==> config.mk <==
export PLATFORM = asap7
export DESIGN_NAME = mux8bit_8channel_rr_flat
export DESIGN_NICKNAME = d
export VERILOG_FILES = /design/src/rtl/mux8bit_8channel_rr_if.sv /design/src/rtl/mux8bit_8channel_rr.sv /design/src/flat_wrapper.sv
export SDC_FILE = /design/constraint.sdc
export NUM_CORES = 1
export LEC_CHECK = 0
export ABC_CLOCK_PERIOD_IN_PS = 340
export BUFFER_PORTS_ARGS = -buffer_cell BUFx2_ASAP7_75t_R
export CAP_MARGIN = 5
export CELL_PAD_IN_SITES_DETAIL_PLACEMENT = 1
export CELL_PAD_IN_SITES_GLOBAL_PLACEMENT = 1
export CORE_ASPECT_RATIO = 1.25
export CORE_MARGIN = 1
export CORE_UTILIZATION = 37
export CORNER = BC
export CTS_CLUSTER_SIZE = 8
export DETAILED_ROUTE_END_ITERATION = 10
export GPL_TIMING_DRIVEN = 0
export PLACE_DENSITY_LB_ADDON = 0.05
export SLEW_MARGIN = 40
export SYNTH_ARGS = -nofsm -noshare
export SYNTH_HDL_FRONTEND = slang
export SYNTH_SLANG_ARGS = --single-unit
==> constraint.sdc <==
# times in ps, capacitances in fF
create_clock -name clk -period 340 [get_ports clk]
set_clock_uncertainty 15 [all_clocks]
set_input_delay 0 -clock clk [delete_from_list [all_inputs] [get_ports clk]]
set_output_delay 0 -clock clk [all_outputs]
set_load 3 [all_outputs]
==> src/rtl/mux8bit_8channel_rr_if.sv <==
// Bundle of the 8-to-1 merge datapath: eight valid/ready input channels,
// one valid/ready output channel with source tag, and the beat counter.
// slave: the multiplexer side; master: the producers/consumer side.
interface mux8bit_8channel_rr_if #(
    parameter int WIDTH = 8
);
    logic [7:0][WIDTH-1:0] data_in;     // per-channel payloads
    logic [7:0]            in_valid;    // per-channel beat present
    logic [7:0]            in_ready;    // per-channel beat accepted this cycle
    logic [WIDTH-1:0]      data_out;    // forwarded payload (registered)
    logic [2:0]            out_sel;     // source channel of data_out
    logic                  out_valid;   // data_out/out_sel hold a beat
    logic                  out_ready;   // consumer takes the beat
    logic [15:0]           beat_count;  // completed output handshakes

    modport slave (
        input  data_in, in_valid, out_ready,
        output in_ready, data_out, out_sel, out_valid, beat_count
    );

    modport master (
        output data_in, in_valid, out_ready,
        input  in_ready, data_out, out_sel, out_valid, beat_count
    );
endinterface

==> src/rtl/mux8bit_8channel_rr.sv <==
// Round-robin merge of eight valid/ready channels into one registered, tagged output.
// Latency: a beat accepted at edge N is presented on data_out/out_sel after edge N.
// Backpressure: while out_valid && !out_ready the output is frozen and in_ready is all 0.
// Ports: clk (rising edge), rst (async active-high), bus (slave modport:
//   data_in/in_valid/in_ready inputs side, data_out/out_sel/out_valid/out_ready
//   output side, beat_count total forwarded beats).
module mux8bit_8channel_rr #(
    parameter int WIDTH = 8
) (
    input  logic                         clk,
    input  logic                         rst,
    mux8bit_8channel_rr_if.slave         bus
);

    logic [WIDTH-1:0] data_out_q;
    logic [2:0]       out_sel_q;
    logic             out_valid_q;
    logic [2:0]       last_grant_q;
    logic [15:0]      beat_count_q;

    logic             load_en;
    logic             grant_found;
    logic [2:0]       grant_idx;
    logic [7:0]       grant;
    logic [7:0]       in_ready_d;
    logic             accept;
    logic             out_hs;

    // The holding register can take a new beat when empty or being drained.
    assign load_en = !out_valid_q || bus.out_ready;
    assign out_hs  = out_valid_q && bus.out_ready;

    // Scan from the channel after the last winner; k=8 wraps back onto the
    // last winner itself so it is only chosen when nobody else requests.
    always_comb begin
        grant_found = 1'b0;
        grant_idx   = 3'd0;
        for (int k = 1; k <= 8; k++) begin
            logic [2:0] idx;
            idx = last_grant_q + k[2:0];
            if (!grant_found && bus.in_valid[idx]) begin
                grant_found = 1'b1;
                grant_idx   = idx;
            end
        end
    end

    always_comb begin
        grant = 8'h00;
        if (grant_found) begin
            grant[grant_idx] = 1'b1;
        end
    end

    // Held off during reset so no producer believes a beat was taken.
    always_comb begin
        in_ready_d = 8'h00;
        if (load_en && !rst) begin
            in_ready_d = grant;
        end
    end

    assign accept = |(bus.in_valid & in_ready_d);

    always_ff @(posedge clk or posedge rst) begin
        if (rst) begin
            data_out_q   <= '0;
            out_sel_q    <= 3'd0;
            out_valid_q  <= 1'b0;
            last_grant_q <= 3'd7;
        end else if (accept) begin
            data_out_q   <= bus.data_in[grant_idx];
            out_sel_q    <= grant_idx;
            out_valid_q  <= 1'b1;
            last_grant_q <= grant_idx;
        end else if (out_hs) begin
            out_valid_q  <= 1'b0;
        end
    end

    always_ff @(posedge clk or posedge rst) begin
        if (rst) begin
            beat_count_q <= 16'h0000;
        end else if (out_hs) begin
            beat_count_q <= beat_count_q + 16'h0001;
        end
    end

    assign bus.in_ready   = in_ready_d;
    assign bus.data_out   = data_out_q;
    assign bus.out_sel    = out_sel_q;
    assign bus.out_valid  = out_valid_q;
    assign bus.beat_count = beat_count_q;

endmodule

==> src/flat_wrapper.sv <==
// flat-port wrapper written by rule: the top's interface ports become plain ports
module mux8bit_8channel_rr_flat 
#(
    parameter int WIDTH = 8
)
  (clk, rst, bus_data_in, bus_in_valid, bus_out_ready, bus_in_ready, bus_data_out, bus_out_sel, bus_out_valid, bus_beat_count);
  mux8bit_8channel_rr_if #(.WIDTH(WIDTH)) bus_i ();
  input  logic clk;
  input  logic rst;
  input wire logic [$bits(bus_i.data_in)-1:0] bus_data_in;
  input wire logic [$bits(bus_i.in_valid)-1:0] bus_in_valid;
  input wire logic [$bits(bus_i.out_ready)-1:0] bus_out_ready;
  output wire logic [$bits(bus_i.in_ready)-1:0] bus_in_ready;
  output wire logic [$bits(bus_i.data_out)-1:0] bus_data_out;
  output wire logic [$bits(bus_i.out_sel)-1:0] bus_out_sel;
  output wire logic [$bits(bus_i.out_valid)-1:0] bus_out_valid;
  output wire logic [$bits(bus_i.beat_count)-1:0] bus_beat_count;
  assign bus_i.data_in = bus_data_in;
  assign bus_i.in_valid = bus_in_valid;
  assign bus_i.out_ready = bus_out_ready;
  assign bus_in_ready = bus_i.in_ready;
  assign bus_data_out = bus_i.data_out;
  assign bus_out_sel = bus_i.out_sel;
  assign bus_out_valid = bus_i.out_valid;
  assign bus_beat_count = bus_i.beat_count;
  mux8bit_8channel_rr #(.WIDTH(WIDTH)) u_core (.clk(clk), .rst(rst), .bus(bus_i));
endmodule
# Word level (Yosys, flattened, before mapping)
# Index checks and enable logic that the tools add are counted.
# Widths: inputs -> output; s select.
[classes]
reduce_logical = 22
muxes = 40
n_addsub = 8
n_lt_le_gt_ge = 10
n_bitwise = 1
[ops]
columns = ["operator", "count"]
rows = [
  ["$lt 3x4->1 const B", 9],
  ["$bmux 1 s3", 8],
  ["$bmux 8 s3", 1],
  ["$mux 3", 8],
  ["$mux 8", 3],
  ["$mux 1", 19],
  ["$add 16x1->16 const B", 1],
  ["$add 3x3->3 const B", 4],
  ["$logic_and 1x1->1", 10],
  ["$logic_not 1->1", 9],
  ["$and 8x8->8", 1],
  ["$reduce_or 8->1", 1],
  ["$add 3x2->3 const B", 2],
  ["$add 3x1->3 const B", 1],
  ["$demux 1 s3", 1],
  ["$ge 3x1->1 const B", 1],
  ["$reduce_bool 2->1", 1],
  ["$logic_or 1x1->1", 1],
]
[word_totals]
word_cells = 86
output_inout_bits = 36
in_bits = 75
ff_bits = 31

# Longest topological paths before layout
# Gate-level depths: netlist (run 1).
[depth]
word_depth = 34
depth_mapped = 14
mapped_depth_nobuf = 10

# Worst setup path before layout (run 1)
# Ideal clock, no wire load.
[synth_timing]
path_kind = "register -> register"
from = "reg u_core.last_grant_q[1]"
to = "reg u_core.data_out_q[7] (netlist: u_core.bus.data_out[7])"
stages_incl_launch_ff = 13
path_buffers = 3
synth_period_minus_slack_ps = 363.5
path_slack_ps = -23.5
t_required_ps = 310.3
arrival_time_ps = 333.8
path_cell_list = "DFFASRHQNx1 > BUFx3 > BUFx3 > OA211x2 > OR3x1 > AND4x1 > AND5x1 > OR5x2 > NAND2x2 > BUFx3 > AO21x1 > AO221x1 > OA21x2"
[synth_between]
elab_chain_len = 33
elab_cells_between_ends = 64
cone_classes = "7 x add/sub; 2 x order compare; 38 x mux; 1 x bitwise; 16 x reduce/logical"
[synth_rtl]
columns = ["item", "line_no", "source"]
rows = [
  ["start, declared", "mux8bit_8channel_rr.sv:18", "logic [2:0] last_grant_q;"],
  ["start signal, assigned", "mux8bit_8channel_rr.sv:75", "last_grant_q <= grant_idx;"],
  ["$add 3x1->3", "mux8bit_8channel_rr.sv:40", "idx = last_grant_q + k[2:0];"],
  ["$bmux 1 s3", "mux8bit_8channel_rr.sv:41", "if (!grant_found && bus.in_valid[idx]) begin"],
  ["$mux 1 (not written as such)", "mux8bit_8channel_rr.sv:41", ""],
  ["$mux 1", "mux8bit_8channel_rr.sv:41", ""],
  ["$logic_not 1->1", "mux8bit_8channel_rr.sv:41", ""],
  ["$logic_and 1x1->1", "mux8bit_8channel_rr.sv:41", ""],
  ["$mux 1", "mux8bit_8channel_rr.sv:41", ""],
  ["$logic_not 1->1", "mux8bit_8channel_rr.sv:41", ""],
  ["(+17 left out)", "--", ""],
  ["$lt 3x4->1 (not written as such) / $ge 3x1->1 (equally long branches)", "mux8bit_8channel_rr.sv:51", "grant[grant_idx] = 1'b1;"],
  ["$logic_and 1x1->1 (not written as such)", "mux8bit_8channel_rr.sv:51", ""],
  ["$mux 1 (not written as such)", "mux8bit_8channel_rr.sv:51", ""],
  ["$demux 1 s3", "mux8bit_8channel_rr.sv:51", ""],
  ["$mux 8", "mux8bit_8channel_rr.sv:50", "if (grant_found) begin"],
  ["$mux 8", "mux8bit_8channel_rr.sv:58", "if (load_en && !rst) begin"],
  ["$and 8x8->8", "mux8bit_8channel_rr.sv:63", "assign accept = |(bus.in_valid & in_ready_d);"],
  ["$reduce_or 8->1", "mux8bit_8channel_rr.sv:63", ""],
  ["end signal, assigned", "mux8bit_8channel_rr.sv:72", "data_out_q <= bus.data_in[grant_idx];"],
  ["end, declared", "mux8bit_8channel_rr.sv:15", "logic [WIDTH-1:0] data_out_q;"],
]
# Several ways; a longest one is shown, not always the timed one. The select of a mux whose other input is x is not followed.
# A chain may end at the register's enable or synchronous reset.

# Final worst setup path (run 1)
[layout_timing]
from = "reg u_core.last_grant_q[1]"
to = "reg u_core.data_out_q[4] (netlist: u_core.bus.data_out[4])"
# Same word-level chain as after synthesis.

==> qor.yml, run 1 <==
status: "finished, violations left"
failed_checks: "negative hold slack, negative setup slack"
numCtsBuffers: 5
drc: 0
required_ps: 353
min_period_ps: 374.0
grt_max_degree: 13
syn_area_um2: 45.33
wire_per_inst_um: 2.193
dr_wl_m4_um: 107
n_fill_cell: 982
port_buffers: 110
crit_arrival_ps: 387
nets: 709
track_usage_pct: 11.14
cts_buffer_depth: 2
hp-class: "input port to flip-flop"
vias: 4747
maxCapViolations: 0
die_h_um: 14.37
ios: 111
synth.avg_cell_area_um2: 0.1238
critPathCaptureType: "flip-flop"
drt_wl_total_mm: 1.590
overflow: 0
clock_tree.root_cell: "BUFx4"
numPlacedInstances: 598
hold_viol: 1
design.core.area_um2: 119.4
area_growth_pct: 56.22
m2Wirelength_um: 520
synth_cells: 366
clock_sinks: 31
drive_above_1_share_pct: 55.12
cts_tree: "built"
dieArea_um2: 171.0
setup_viol: 16
cts_max_level: 2
diodes: 0
synth_cell_types: 38
hpwl_mm: 1.113
grt_pass1_vias: 4709
final_common_cell: "BUFx2"
clock.fmax_mhz: 2674
synthFlopType: "DFFASRHQNx1"
worstSetupStartpointType: "flip-flop"
drt_iter0_drc: 106
slew_viol_final: 0
worst_slack_ps: -33.99
rows: 45
hold_ws_ps: -0.3828
design_area_um2: 70.82
dr_wl_m3_um: 909
die_w_um: 11.90
fin_crit_sh_pct: 110.0
grt_pass1_wl_mm: 2.391
criticalPathCategory: "flip-flop to flip-flop"
vias_per_cell: 6.548
rsz0062_at_grt: "true"
dp_slack_ps: -40.22
initial_core_util_pct: 37.96
clk_pin_slew_ps: 15
stdcell_count: 725
crit_fanout: 6
synth_seq_area_share_pct: 25.92
ys_seq_elements: 31
ant_nets: 0
routed.top_layer: "M5"
yosysWarnings: 1
place_area_um2: 57.97
tightest_slew_ps: 41.50
tns_ps: -499.2
max-slew-margin-rel_pct: 87.03
synth-async-reset-ratio_pct: 100.0
clk_latency_ps: 41
gp_congestion: 0.5603
drtPass1Iterations: 4
final_cell_mix: "BUFx2 (170), BUFx3 (52), INVx1 (41), AND3x1 (41), AO21x1 (37)"
## path summary, 6_finish.rpt
| check | to | slack, ps | startpoint | depth (start not counted) |
|---|---|---|---|---|
| max in group asynchronous | u_core.last_grant_q[1]$_DFFE_PP1P_ | 276 | rst | 6 |
| worst max register to register | u_core.bus.data_out[4]$_DFFE_PP0P_ | -34 | u_core.last_grant_q[1]$_DFFE_PP1P_ | 15 |
| worst min register to register | u_core.bus.out_sel[0]$_DFFE_PP0P_ | 24 | u_core.bus.out_sel[0]$_DFFE_PP0P_ | 1 |
| min in group asynchronous | u_core.bus.data_out[5]$_DFFE_PP0P_ | 3 | rst | 6 |
| worst min-delay path | u_core.bus.data_out[7]$_DFFE_PP0P_ | -0.4 | bus_data_in[47] | 5 |
| worst max-delay path | u_core.bus.data_out[4]$_DFFE_PP0P_ | -34 | u_core.last_grant_q[1]$_DFFE_PP1P_ | 15 |
## kinds of logic after synthesis
logic type	share of synthesized area, %
simple gates	29.88
flops	25.92
xor+xnor	5.661
compound gates	30.30
buf+inv	8.138
other cells	0.09649
## final cells by class
| cell class | instances | area (um2) | share of cell area, % |
|---|---|---|---|
| multi-input combinational | 271 | 30.87 | 43.59 |
| buffer | 20 | 2.668 | 3.768 |
| timing repair buffer | 231 | 18.65 | 26.33 |
| clock buffer | 7 | 0.9185 | 1.297 |
| tie | 31 | 1.356 | 1.915 |
| clock inverter | 1 | 0.07290 | 0.1029 |
| tap | 90 | 2.624 | 3.706 |
| inverter | 43 | 1.910 | 2.697 |
| sequential | 31 | 11.75 | 16.59 |
## synth_stat cells (all sizes together), types with 11 or more instances
| cell | count | area (um2) |
|---|---|---|
| NAND2 | 16 | 1.458 |
| AND3 | 41 | 3.587 |
| OAI21 | 13 | 1.516 |
| AND2 | 19 | 1.662 |
| BUF | 20 | 1.793 |
| INV | 43 | 1.895 |
| OA211 | 15 | 1.750 |
| AO21 | 37 | 3.237 |
| DFFASRHQN | 31 | 11.75 |
| OR3 | 22 | 1.925 |
| AO221 | 11 | 1.604 |
| XNOR2 | 13 | 2.085 |
## metal layers
layer  up-vias  global-route usage (%)
M7           -                       0
M6           0                       0
M5           0                   2.560
M4          69                   1.800
M3         259                   27.09
M2        2580                   21.37
M1        1839                       -
## critical path, stage by stage, from the launching register on
cell and delay (ps):
DFFASRHQNx1 43, BUFx6f 17, BUFx12f 14, NAND2x1 7, OA211x2 33, OR3x1 25
AND4x1 15, BUFx6f 15, AND5x2 24, OR5x2 46, NAND2x2 20, BUFx6f 18
BUFx3 13, AO21x1 14, AO22x1 16, OA22x2 17
## through the flow
stage	hold WS, ps	utilization (%)
3_3_place_gp	10.35	48.30
2_1_floorplan	-6.369	-
3_5_place_dp	2.606	48.55
5_1_grt	0.07130	59.30
4_1_cts	0.1602	58.30
6_report	-0.3828	59.30
## registers in the layout, summed over array words and instances, names as in the netlist
| name | cells |
|---|---|
| u_core.bus.out_sel | 3 |
| u_core.bus.beat_count | 16 |
| u_core.bus.out_valid | 1 |
| u_core.bus.data_out | 8 |
| u_core.last_grant_q | 3 |
## timing repair
action,CTS,global route
resized for setup,49,4
gates cloned,2,0
hold buffers,62,2
setup endpoints to repair,19,21
pin swaps,33,15
endpoints found under the hold margin,50,2
setup buffers,43,10
Power of run 1 is not shown: default switching activity piles up to over one toggle a cycle in this logic, so the estimate is an artifact.
==> run 2: changes to the inputs <==
--- a/config.mk
+++ b/config.mk
@@ -5,18 +5,19 @@
 export SDC_FILE = /design/constraint.sdc
 export NUM_CORES = 1
 export LEC_CHECK = 0
-export ABC_CLOCK_PERIOD_IN_PS = 340
+export ABC_CLOCK_PERIOD_IN_PS = 440
 export BUFFER_PORTS_ARGS = -buffer_cell BUFx2_ASAP7_75t_R
 export CAP_MARGIN = 5
 export CELL_PAD_IN_SITES_DETAIL_PLACEMENT = 1
 export CELL_PAD_IN_SITES_GLOBAL_PLACEMENT = 1
-export CORE_ASPECT_RATIO = 1.25
+export CORE_ASPECT_RATIO = 0.5
 export CORE_MARGIN = 1
-export CORE_UTILIZATION = 37
+export CORE_UTILIZATION = 44
 export CORNER = BC
 export CTS_CLUSTER_SIZE = 8
 export DETAILED_ROUTE_END_ITERATION = 10
 export GPL_TIMING_DRIVEN = 0
+export MAX_ROUTING_LAYER = M5
 export PLACE_DENSITY_LB_ADDON = 0.05
 export SLEW_MARGIN = 40
 export SYNTH_ARGS = -nofsm -noshare
==> constraint.sdc (replaced) <==
# times in ps, capacitances in fF
create_clock -name clk -period 440 [get_ports clk]
set_clock_uncertainty 15 [all_clocks]
set_input_delay 0 -clock clk [delete_from_list [all_inputs] [get_ports clk]]
set_output_delay 0 -clock clk [all_outputs]
set_load 3 [all_outputs]
==> run 2 against run 1 <==
Compared with the run above: flip-flop and latch count did not move; worst hold slack improved by 0.60 ps; wire length fell by 15%; highest routed layer unchanged; cell count fell by 14%; count of clock-buffer cells in the layout did not move; the flow now finishes without violations; fmax fell by 13%; via count fell by 6.4%; non-clock buffer count fell by 67; final area fell by 13%; register-to-register slack improved by 44 ps.
==> qor.yml, run 2 (synthesis results as in run 1) <==
design.core.area_um2: 100.5  # -16%
numPlacedInstances: 560  # -6.4%
drive_above_1_share_pct: 46.65  # -8.5 points
track_usage_pct: 14.04  # +2.9 points
dr_wl_m4_um: 90  # -16%
diodes: 0  # unchanged
overflow: 0  # unchanged
fin_crit_sh_pct: 97.71  # -12 points
n_fill_cell: 846  # -14%
required_ps: 453  # +101 ps
wire_per_inst_um: 2.169  # -1.1%
final_cell_mix: "BUFx2 (168), INVx1 (42), AND3x1 (41), AO21x1 (37)"
final_common_cell: "BUFx2"
hp-class: "input port to flip-flop"
numCtsBuffers: 5  # unchanged
clock_sinks: 31  # unchanged
clk_pin_slew_ps: 16  # about the same
rsz0062_at_grt: "false"
cpPeakStageDelay_ps: 54  # +8 ps
criticalPathCategory: "flip-flop to flip-flop"
startpoint: "u_core.last_grant_q[1]$_DFFE_PP1P_"
reg2reg_from: "u_core.last_grant_q[1]$_DFFE_PP1P_"
setup_viol: 0  # -16
dr_wl_m3_um: 681  # -25%
multi_input_area_um2: 29.85  # -3.3%
crit_fanout: 10  # +4
port_buffers: 110  # unchanged
max-slew-margin-rel_pct: 83.40  # -3.6 points
vias: 4445  # -6.4%
crit_arrival_ps: 443  # +56 ps
clock.fmax_mhz: 2326  # -13%
stdcell_count: 620  # -14%
min_period_ps: 429.9  # +55.93 ps
die_w_um: 16.35  # +37%
grt_pass1_wl_mm: 2.107  # -12%
die_h_um: 9.177  # -36%
worst_slack_ps: 10.08  # +44.07 ps
hold_viol: 0  # -1
rows: 26  # -42%
m2Wirelength_um: 477  # -8.3%
grt_pass1_vias: 4280  # -9.1%
hpwl_mm: 1.040  # -6.5%
initial_core_util_pct: 45.12  # +7.2 points
worstReg2RegEnd: "u_core.bus.data_out[5]$_DFFE_PP0P_"
status: "complete, no violations"
vias_per_cell: 7.169  # +9.5%
cts_tree: "built"
dp_slack_ps: 48.33  # +88.56 ps
critPathCaptureType: "flip-flop"
cts_resized: 0  # -100%
utilization_pct: 61.02  # +1.7 points
critical_path.slowest_cell: "DFFASRHQNx1"
grt_max_degree: 14  # +1
drtPass1Iterations: 4  # unchanged
worstPathCellList: "BUFx3, BUFx3, OA211x2, OR3x1, AND4x1, AND5x1, OR5x2, NAND2x2, BUFx3, AO21x1, BUFx2, AO22x1, BUFx2, OA22x2, BUFx2"
cts_buffer_depth: 2  # unchanged
regArea_um2: 11.75  # unchanged
reg2reg_slack_ps: 10  # +44 ps
tightest_slew_ps: 53.13  # +11.63 ps
drt_wl_total_mm: 1.345  # -15%
slew_viol_final: 0  # unchanged
dieArea_um2: 150.1  # -12%
worstSetupStartpointType: "flip-flop"
gp_congestion: 0.5807  # +3.6%
clk_latency_ps: 42  # about the same
clock_tree.root_cell: "BUFx4"
drc: 0  # unchanged
cts_max_level: 2  # unchanged
nets: 642  # -9.4%
drt_iter0_drc: 90  # -15%
reg2reg_depth: 15  # unchanged
tns_ps: 0  # +499.2 ps
largest_reg_flops: 16  # unchanged
maxCapViolations: 0  # unchanged
ant_nets: 0  # unchanged
ios: 111  # unchanged
endpoint: "u_core.bus.data_out[5]$_DFFE_PP0P_"
area_growth_pct: 35.22
run 2: layer usage:
layer / part of all wire, % / GRT usage [%] / vias up
M7: 0 / - / -
M6: 0 / - / 0
M5: 7.1 / 4.587 / 0
M4: 6.7 / 2.331 / 89
M3: 51 / 23.19 / 257
M2: 35 / 22.18 / 2394
M1: - / - / 1705
run 2: timing repair:
item,in CTS,in global routing
setup buffers,0,3
hold endpoints to repair,37,1
hold buffers,48,1
setup endpoints to repair,0,7
run 2: how the worst min path moves through the flow:
stage                          from                            endpoint  slack, ps  cells after the start
floorplan             bus_out_ready    u_core.bus.out_valid$_DFFE_PP0P_         -6                      2
global placement                rst    u_core.bus.out_valid$_DFFE_PP0P_         10                      3
detailed placement              rst   u_core.bus.out_sel[2]$_DFFE_PP0P_         -1                      2
CTS                 bus_data_in[20]  u_core.bus.data_out[4]$_DFFE_PP0P_        0.1                      5
global route        bus_data_in[20]  u_core.bus.data_out[4]$_DFFE_PP0P_        0.2                      5
finish              bus_data_in[22]  u_core.bus.data_out[6]$_DFFE_PP0P_        0.2                      5
run 2: layout make-up:
class	instances	share of cell area, %
multi-input cells	271	48.69
repair buffers	164	19.81
flip-flops and latches	31	19.17
inverters	43	3.092
plain buffers	20	2.926
well taps	52	2.474
tie cells	31	2.212
clock buffers	7	1.499
clock inverters	1	0.1189
run 2: critical path: cells and delay by family (launching register included):
family                 cells  cell delay, ps
and+or+nand+nor            5             148
buffers and inverters      6             112
AOI/OAI and AO/OA          4              79
DFF                        1              54
run 2: stage by stage:
| step | hold slack [ps] | area, um2 |
|---|---|---|
| finish | 0.2202 | 61.29 |
| global route | 0.1867 | 61.29 |
| CTS | 0.09856 | 60.96 |
| detailed placement | -0.9891 | 56.47 |
| global placement | 10.22 | 56.18 |
| floorplan | -6.369 | 46.64 |
Power of run 2 is left out for the same reason.
==> run 3: changes to the inputs <==
--- a/config.mk
+++ b/config.mk
@@ -11,9 +11,9 @@
 export CELL_PAD_IN_SITES_DETAIL_PLACEMENT = 1
 export CELL_PAD_IN_SITES_GLOBAL_PLACEMENT = 1
 export CORE_ASPECT_RATIO = 0.5
-export CORE_MARGIN = 1
 export CORE_UTILIZATION = 44
 export CORNER = BC
+export CTS_BUF_LIST = BUFx4_ASAP7_75t_R
 export CTS_CLUSTER_SIZE = 8
 export DETAILED_ROUTE_END_ITERATION = 10
 export GPL_TIMING_DRIVEN = 0
==> run 3 against run 2 <==
Compared with the run above: die area unchanged; final area down 0.88%; global-route usage down 0.12 points; register-to-register slack about the same; fmax about the same; sequential share of layout area up 0.17 points; worst hold slack worse by 0.17 ps; utilization down 0.54 points; flip-flop and latch count unchanged; non-clock buffer count down 3; critical path type unchanged; largest cell class unchanged; highest routed layer unchanged.
==> qor.yml, run 3 (synthesis results as in run 1) <==
diodes: 0  # unchanged
whs_path_depth: 5  # unchanged
vias: 4377  # -1.5%
min_to: "u_core.bus.data_out[1]$_DFFE_PP0P_"
gp_congestion: 0.5807  # unchanged
reg2reg_slack_ps: 10  # about the same
ios: 111  # unchanged
multi_input_area_um2: 29.85  # unchanged
crit_fanout: 10  # unchanged
ant_nets: 0  # unchanged
crit_arrival_ps: 443  # about the same
grtUsagem4_pct: 2.304  # -0.026 points
port_buffers: 110  # unchanged
hold_viol: 0  # unchanged
grtUsagem3_pct: 22.98  # -0.20 points
drtPass1Iterations: 4  # unchanged
grt_max_degree: 14  # unchanged
design.core.area_um2: 100.5  # unchanged
drc: 0  # unchanged
cts_tree: "built"
clk_latency_ps: 41  # about the same
clock.fmax_mhz: 2328  # about the same
reg2reg_from: "u_core.last_grant_q[1]$_DFFE_PP1P_"
rsz0062_at_grt: "false"
max-slew-margin-rel_pct: 83.46  # about the same
m2_usage_pct: 22.22  # +0.037 points
worstSetupStartpointType: "flip-flop"
dieArea_um2: 150.1  # unchanged
grt_busiest_layer: "M3"
numCtsBuffers: 5  # unchanged
clk_pin_slew_ps: 17  # about the same
rows: 26  # unchanged
cts_resized: 0  # unchanged
reg2reg_depth: 15  # unchanged
cts_max_level: 2  # unchanged
grt_pass1_vias: 4229  # -1.2%
die_w_um: 16.35  # unchanged
cts_buffer_depth: 2  # unchanged
track_usage_pct: 13.92  # -0.12 points
min_period_ps: 429.5  # -0.3738 ps
initial_core_util_pct: 45.12  # unchanged
area_growth_pct: 34.03
status: "complete, no violations"
largest_reg_flops: 16  # unchanged
wire_per_inst_um: 2.151  # -0.86%
nets: 639  # -0.47%
worstReg2RegEnd: "u_core.bus.data_out[5]$_DFFE_PP0P_"
vias_per_cell: 7.094  # -1.1%
drt_wl_total_mm: 1.327  # -1.3%
drive_above_1_share_pct: 46.37  # -0.28 points
n_fill_cell: 845  # -0.12%
clock_sinks: 31  # unchanged
required_ps: 454  # about the same
criticalPathCategory: "flip-flop to flip-flop"
maxCapViolations: 0  # unchanged
slew_viol_final: 0  # unchanged
tightest_slew_ps: 52.93  # -0.1952 ps
overflow: 0  # unchanged
setup_viol: 0  # unchanged
drt_iter0_drc: 71  # -21%
tns_ps: 0  # unchanged
hp-class: "input port to flip-flop"
hpwl_mm: 1.040  # unchanged
min-delay-start: "bus_data_in[49]"
critPathCaptureType: "flip-flop"
die_h_um: 9.177  # unchanged
grt_pass1_wl_mm: 2.086  # -1.0%
fin_crit_sh_pct: 97.62  # about the same
regArea_um2: 11.75  # unchanged
final_common_cell: "BUFx2"
final_cell_mix: "BUFx2 (167), INVx1 (42), AND3x1 (41), AO21x1 (37)"
clock_tree.root_cell: "BUFx4"
## run 3: repair_timing
| action | 4_1_cts | 5_1_grt |
|---|---|---|
| hold buffers | 48 | 0 |
| setup endpoints to repair | 0 | 6 |
| hold endpoints to repair | 37 | 0 |
| setup buffers | 0 | 1 |
## run 3: cell type report
type | instances | area share (%)
plain buffers | 20 | 2.952
tie cells | 31 | 2.232
inverters | 43 | 3.120
flip-flops and latches | 31 | 19.34
well taps | 52 | 2.496
repair buffers | 161 | 19.58
clock inverters | 3 | 0.3120
clock buffers | 5 | 0.8399
multi-input cells | 271 | 49.12
## run 3: critical path: stages (launching register included)
cell and delay, ps:
DFFASRHQNx1 54, BUFx3 26, BUFx3 24, OA211x2 31
OR3x1 28, AND4x1 24, AND5x1 27, OR5x2 51
NAND2x2 20, BUFx3 23, AO21x1 17, BUFx2 13
AO22x1 16, BUFx2 13, OA22x2 16, BUFx2 12
## run 3: how the worst max path moves through the flow
stage / startpoint / end
finish: u_core.last_grant_q[1]$_DFFE_PP1P_ / u_core.bus.data_out[5]$_DFFE_PP0P_
floorplan: u_core.last_grant_q[1]$_DFFE_PP1P_ / u_core.bus.data_out[7]$_DFFE_PP0P_
CTS: u_core.last_grant_q[1]$_DFFE_PP1P_ / u_core.bus.data_out[4]$_DFFE_PP0P_
detailed placement: u_core.last_grant_q[1]$_DFFE_PP1P_ / u_core.bus.data_out[7]$_DFFE_PP0P_
global placement: u_core.last_grant_q[1]$_DFFE_PP1P_ / u_core.bus.data_out[7]$_DFFE_PP0P_
global route: u_core.last_grant_q[1]$_DFFE_PP1P_ / u_core.bus.data_out[2]$_DFFE_PP0P_
## run 3: per-stage QoR
stage	hold WS (ps)	cells	util [%]	worst slack (ps)	area, um2
floorplan	-6.369	396	-	76.51	46.64
global placement	10.22	558	55.92	47.94	56.18
detailed placement	-0.9891	560	56.21	48.33	56.47
CTS	0.08108	616	60.39	12.28	60.67
global route	0.6767	617	60.48	0.4016	60.75
finish	0.05240	617	60.48	10.45	60.75
## run 3: routing by layer
layer / routed length, um / up-vias / part of all wire (%)
M7: 0 / - / 0
M6: 0 / 0 / 0
M5: 89 / 0 / 6.7
M4: 101 / 85 / 7.6
M3: 665 / 256 / 50
M2: 471 / 2337 / 35
M1: - / 1699 / -
Power of run 3 is left out for the same reason.
